**config.mk**
```make
export PLATFORM = asap7
export DESIGN_NAME = blk_row_packer
export DESIGN_NICKNAME = d
export VERILOG_FILES = /design/src/rtl/blk_row_packer.sv
export SDC_FILE = /design/constraint.sdc
export NUM_CORES = 2
export LEC_CHECK = 0
export ABC_AREA = 0
export CAP_MARGIN = 40
export CORE_ASPECT_RATIO = 0.8
export CORE_UTILIZATION = 43
export CORNER = BC
export CTS_CLUSTER_DIAMETER = 30
export CTS_CLUSTER_SIZE = 12
export DETAILED_ROUTE_END_ITERATION = 10
export DONT_BUFFER_PORTS = 1
export SLEW_MARGIN = 5
export SYNTH_ARGS = -nofsm -noshare
export SYNTH_HDL_FRONTEND = slang
export SYNTH_SLANG_ARGS = --single-unit
```
**constraint.sdc**
```tcl
# times in ps, capacitances in fF
create_clock -name clk -period 720 [get_ports clk]
set_input_delay 0 -clock clk [delete_from_list [all_inputs] [get_ports clk]]
set_output_delay 0 -clock clk [all_outputs]
set_load 0.5 [all_outputs]
```
**src/rtl/blk_row_packer.sv**
```systemverilog
// Packs N-pixel beats into 8-pixel block rows (Y/Cr/Cb) and queues them in a
// first-word-fall-through row FIFO, flagging framing errors and dropped rows.
module blk_row_packer #(
    parameter int N     = 2,
    parameter int DEPTH = 16
) (
    input  logic                         clk,
    input  logic                         rst,
    input  logic                         blk_valid,
    input  logic signed [N-1:0][7:0]     blk_data_y,
    input  logic signed [N-1:0][7:0]     blk_data_cr,
    input  logic signed [N-1:0][7:0]     blk_data_cb,
    input  logic                         blk_sob,
    input  logic                         blk_eob,
    input  logic                         blk_sof,
    output logic                         row_valid,
    input  logic                         row_ready,
    output logic signed [7:0][7:0]       row_data_y,
    output logic signed [7:0][7:0]       row_data_cr,
    output logic signed [7:0][7:0]       row_data_cb,
    output logic [2:0]                   row_idx,
    output logic                         row_sob,
    output logic                         row_eob,
    output logic                         row_sof,
    output logic [$clog2(DEPTH):0]       fill,
    output logic                         overflow,
    output logic                         sync_err
);

    localparam int BEATS = 8 / N;
    localparam int EW    = (BEATS > 1) ? $clog2(BEATS) : 1;
    localparam int AW    = $clog2(DEPTH);
    localparam int FW    = AW + 1;
    localparam int ENT_W = 3 * 64 + 3 + 3;

    logic [EW-1:0]          elem_q, elem_d, eff_elem_s;
    logic [2:0]             row_q, row_d, eff_row_s;
    logic signed [7:0][7:0] asm_y_q, asm_y_d, asm_cr_q, asm_cr_d, asm_cb_q, asm_cb_d;
    logic                   pend_sob_q, pend_sob_d, pend_sof_q, pend_sof_d;
    logic                   sync_err_q, sync_err_d;
    logic                   overflow_q, overflow_d;
    logic [AW-1:0]          wr_ptr_q, wr_ptr_d, rd_ptr_q, rd_ptr_d;
    logic [FW-1:0]          fill_q, fill_d;
    logic                   push_s, pop_s, accept_s, last_s;
    logic [ENT_W-1:0]       entry_s, head_s;
    logic [ENT_W-1:0]       mem_q [DEPTH];

    // Beat assembly: counters, lane placement, framing checks and row push.
    always_comb begin
        elem_d     = elem_q;
        row_d      = row_q;
        asm_y_d    = asm_y_q;
        asm_cr_d   = asm_cr_q;
        asm_cb_d   = asm_cb_q;
        pend_sob_d = pend_sob_q;
        pend_sof_d = pend_sof_q;
        sync_err_d = 1'b0;
        push_s     = 1'b0;
        last_s     = 1'b0;
        eff_elem_s = elem_q;
        eff_row_s  = row_q;
        if (blk_valid) begin
            // A start-of-block beat resynchronises; any partial state is abandoned.
            if (blk_sob) begin
                eff_elem_s = {EW{1'b0}};
                eff_row_s  = 3'd0;
                sync_err_d = (elem_q != {EW{1'b0}}) || (row_q != 3'd0);
            end else begin
                eff_elem_s = elem_q;
                eff_row_s  = row_q;
            end
            for (int k = 0; k < N; k++) begin
                asm_y_d[3'(int'(eff_elem_s) * N + k)]  = blk_data_y[k];
                asm_cr_d[3'(int'(eff_elem_s) * N + k)] = blk_data_cr[k];
                asm_cb_d[3'(int'(eff_elem_s) * N + k)] = blk_data_cb[k];
            end
            if (eff_elem_s == {EW{1'b0}}) begin
                pend_sob_d = blk_sob;
                pend_sof_d = blk_sob & blk_sof;
            end else begin
                pend_sob_d = pend_sob_q;
                pend_sof_d = pend_sof_q;
            end
            last_s = (eff_elem_s == EW'(BEATS - 1));
            if (blk_eob != (last_s && (eff_row_s == 3'd7))) begin
                sync_err_d = 1'b1;
            end else begin
                sync_err_d = sync_err_d;
            end
            if (last_s) begin
                push_s = 1'b1;
                elem_d = {EW{1'b0}};
                row_d  = eff_row_s + 3'd1;
            end else begin
                elem_d = eff_elem_s + EW'(1);
                row_d  = eff_row_s;
            end
        end else begin
            push_s = 1'b0;
        end
        entry_s = {asm_y_d, asm_cr_d, asm_cb_d, eff_row_s, pend_sob_d, blk_eob, pend_sof_d};
    end

    // FIFO control: a full FIFO still takes a row when a pop frees the slot.
    always_comb begin
        pop_s      = (fill_q != FW'(0)) && row_ready;
        accept_s   = push_s && ((fill_q < FW'(DEPTH)) || pop_s);
        overflow_d = overflow_q | (push_s & ~accept_s);
        wr_ptr_d   = accept_s ? (wr_ptr_q + AW'(1)) : wr_ptr_q;
        rd_ptr_d   = pop_s ? (rd_ptr_q + AW'(1)) : rd_ptr_q;
        case ({accept_s, pop_s})
            2'b10:   fill_d = fill_q + FW'(1);
            2'b01:   fill_d = fill_q - FW'(1);
            default: fill_d = fill_q;
        endcase
    end

    // Head-of-FIFO presentation, zeroed while empty.
    always_comb begin
        head_s = mem_q[rd_ptr_q];
        if (fill_q != FW'(0)) begin
            {row_data_y, row_data_cr, row_data_cb, row_idx, row_sob, row_eob, row_sof} = head_s;
        end else begin
            {row_data_y, row_data_cr, row_data_cb, row_idx, row_sob, row_eob, row_sof} = {ENT_W{1'b0}};
        end
    end

    // State registers.
    always_ff @(posedge clk or posedge rst) begin
        if (rst) begin
            elem_q     <= {EW{1'b0}};
            row_q      <= 3'd0;
            asm_y_q    <= 64'd0;
            asm_cr_q   <= 64'd0;
            asm_cb_q   <= 64'd0;
            pend_sob_q <= 1'b0;
            pend_sof_q <= 1'b0;
            sync_err_q <= 1'b0;
            overflow_q <= 1'b0;
            wr_ptr_q   <= {AW{1'b0}};
            rd_ptr_q   <= {AW{1'b0}};
            fill_q     <= {FW{1'b0}};
        end else begin
            elem_q     <= elem_d;
            row_q      <= row_d;
            asm_y_q    <= asm_y_d;
            asm_cr_q   <= asm_cr_d;
            asm_cb_q   <= asm_cb_d;
            pend_sob_q <= pend_sob_d;
            pend_sof_q <= pend_sof_d;
            sync_err_q <= sync_err_d;
            overflow_q <= overflow_d;
            wr_ptr_q   <= wr_ptr_d;
            rd_ptr_q   <= rd_ptr_d;
            fill_q     <= fill_d;
        end
    end

    // Row storage; contents are only visible through fill, so no reset needed.
    always_ff @(posedge clk) begin
        if (accept_s) begin
            mem_q[wr_ptr_q] <= entry_s;
        end
    end

    assign row_valid = (fill_q != FW'(0));
    assign fill      = fill_q;
    assign overflow  = overflow_q;
    assign sync_err  = sync_err_q;

endmodule

```
==> out/qor.yml <==
status: "finished with violations"
io_buffers: 0
wire_per_inst_um: 3.09
async_reset_ff_share_pct: 6.74
cp_max_fo: 91
place_hpwl_um: 15600
dpl_worst_slack_ps: 279
ys.flop_type: "DFFHQNx1"
min_period_ps: 518
wl_m4_um: 2570
drc: 0
fin_tns_setup_ps: 0
timing.rr.end: "mem_q[4][91]"
syn-cell-area_um2: 1150
criticalPathCategory: "reg2out"
htree_levels: 4
gp_congestion: 0.549
intPower_mw: 9.92
seq_power_share_pct: 37.0
final_common_cell: "NAND2x1"
firstDrtPassIters: 4
p_switching_mw: 4.18
drive_above_1_share_pct: 40.5
rows: 171
wl_m2_um: 11500
fin_nets: 8574
grt_max_degree: 134
fin_ws_ps: 202
p_leak_nw: 890
grt_pass1_vias: 67000
finalWirelength_um: 28000
finalMaxSlewViolations: 18
grt_overflow: 0
ir_worst_vdd_mv: 4.98
r2r_start: "fill[4]"
postCtsSetupRepairBufs: 0
root_buffer: "BUFx16f"
p_per_area_nw_per_um2: 11400
initial_core_util_pct: 43.1
die_y_um: 48.3
yosysSeqAreaShare_pct: 45.3
cp_data_arrival_time_ps: 518
rsz0062_at_grt: "no"
clockBufferDepth: 4
fin_crit_sh_pct: 71.9
reg2reg_slack_ps: 251
setup_viol: 0
clock_latency_ps: 99
cts_sinks: 1750
fin_worst_skew_ps: 11.1
fillers: 12200
power_mw: 14.1
antenna_cells: 0
core_um2: 2670
hold_class: "in2async"
clk_pin_slew_ps: 10
netlist_instances: 8376
cts_tree: "built"
critPathLaunchType: "flop"
max_freq_mhz: 1930
reg2regPathDepth: 8
vias_per_cell: 8.48
final_cell_mix: "1,641 x NAND2x1, 1,636 x OA21x2, 1,632 x DFFHQNx1"
die_width_um: 59.8
cts_buffers: 171
ys_ff_latch: 1750
swShare_pct: 29.6
hold_violations: 0
area_delta_synth_final_pct: 7.18
maxCapViolCount: 0
slew_headroom_pct: -2.78
vias: 77100
synth_cell_types: 33
crit_required_ps: 720
ant_nets: 0
cp-end-kind: "output pin"
ios: 261
syn_area_per_cell_um2: 0.137
p_comb_share_pct: 29.7
grt.total_usage_pct: 11.3
placedCellCount: 8335
m3_length_um: 13100
pwr-share-clk_pct: 33.3
fin_cells: 9083
yosys_warnings: 1
violations: "slew limit"
worst_slew_pin_slew_ps: 329
die_area_um2: 2890
drt-initial-drc-count: 1501
grt_pass1_wl_um: 40900
-- critical path, cell delays in order (launching register included) --
cell	delay [ps]
DFFASRHQNx1	81
BUFx10	33
INVx3	29
BUFx16f	35
BUFx6f	28
AO21x1	47
AO22x1	19
AO221x1	28
OAI22x1	16
-- synth_stat cells, types with 101 or more instances --
master | instances | share of area, %
OR2x2 | 106 | 0.81
BUFx3 | 180 | 1.4
NOR2x1 | 110 | 0.84
DFFASRHQNx1 | 118 | 3.9
OAI22x1 | 101 | 1.3
AND2x2 | 721 | 5.5
NAND2x1 | 1642 | 12
OA21x2 | 1636 | 15
AO21x1 | 919 | 7.0
OA211x2 | 104 | 1.1
AO221x1 | 202 | 2.6
DFFHQNx1 | 1632 | 41
BUFx2 | 598 | 3.8
AO22x1 | 105 | 1.2
-- flip-flops by register name, indices dropped and copies added (netlist names) --
signal and count:
pend_sob_q 1, mem_q 1632, overflow 1, asm_cr_q 32, fill 5, row_q 3
elem_q 2, rd_ptr_q 4, wr_ptr_q 4, asm_cb_q 32, asm_y_q 32, pend_sof_q 1
sync_err 1
-- worst max-delay path by stage --
stage / startpoint / to / slack (ps) / cells past startpoint
final: rd_ptr_q[0] / row_data_y[22] / 202 / 8
after global routing: rd_ptr_q[0] / row_data_cr[6] / 193 / 9
after CTS: rd_ptr_q[0] / row_data_cr[5] / 215 / 9
after detailed placement: fill[4] / mem_q[4][88] / 279 / 7
after global placement: rd_ptr_q[0] / row_data_cr[6] / 267 / 7
after floorplan: fill[4] / fill[2] / 428 / 10
-- layer usage --
| layer | share of wire (%) | GRT usage (%) | vias to the layer above |
|---|---|---|---|
| M6 | 0 | 0 | 0 |
| M4 | 9.1 | 2.51 | 590 |
| M3 | 47 | 22.3 | 4183 |
| M5 | 3.3 | 2.36 | 2 |
| M7 | 0 | 0 | - |
| M2 | 41 | 27.9 | 44100 |
| M1 | - | - | 28200 |
-- power groups by stage --
stage	combinational, mW	sequential (mW)	clock, mW
finish	4.19	5.21	4.70
global route	4.37	5.24	4.85
CTS	4.16	5.21	4.73
detailed placement	4.02	5.32	0
global placement	3.98	5.32	0
floorplan	3.55	5.26	0
-- area by class of cell --
type / count / area (µm²) / area share (%)
flip-flops and latches: 1750 / 521 / 42.2
well taps: 515 / 15.0 / 1.22
multi-input cells: 5706 / 551 / 44.7
inverters: 23 / 1.06 / 0.0864
tie cells: 214 / 9.36 / 0.760
repair buffers: 651 / 56.9 / 4.61
clock inverters: 2 / 0.583 / 0.0473
clock buffers: 222 / 78.0 / 6.33
-- cell families (layout without fill, tap and decap cells) --
group / Yosys count / in the layout / synth area share (%)
flip-flops: 1750 / 1750 / 45.3
XOR/XNOR: 9 / 9 / 0.126
AND/OR/NAND/NOR: 2624 / 2624 / 20.0
other: 2 / 214 / 0.00761
adder cells (fa/ha/maj): 2 / 2 / 0.0355
buffers and inverters: 918 / 898 / 6.87
AO/OA/AOI/OAI: 3071 / 3071 / 27.7
-- through the flow --
step / cell area, µm² / util (%) / hold slack (ps)
final: 1230 / 46.2 / 18.4
after global routing: 1230 / 46.2 / 5.31
after CTS: 1230 / 46.1 / 0.144
after detailed placement: 1110 / 41.8 / 6.58
after global placement: 1110 / 41.6 / 6.60
after floorplan: 1160 / - / 8.48
-- what timing repair did --
action	in CTS	in global routing
setup endpoints to repair	0	0
resized for setup	0	0
hold buffers	518	0
hold endpoints to repair	1868	0
Note: power is estimated with default switching activity, not from simulation.
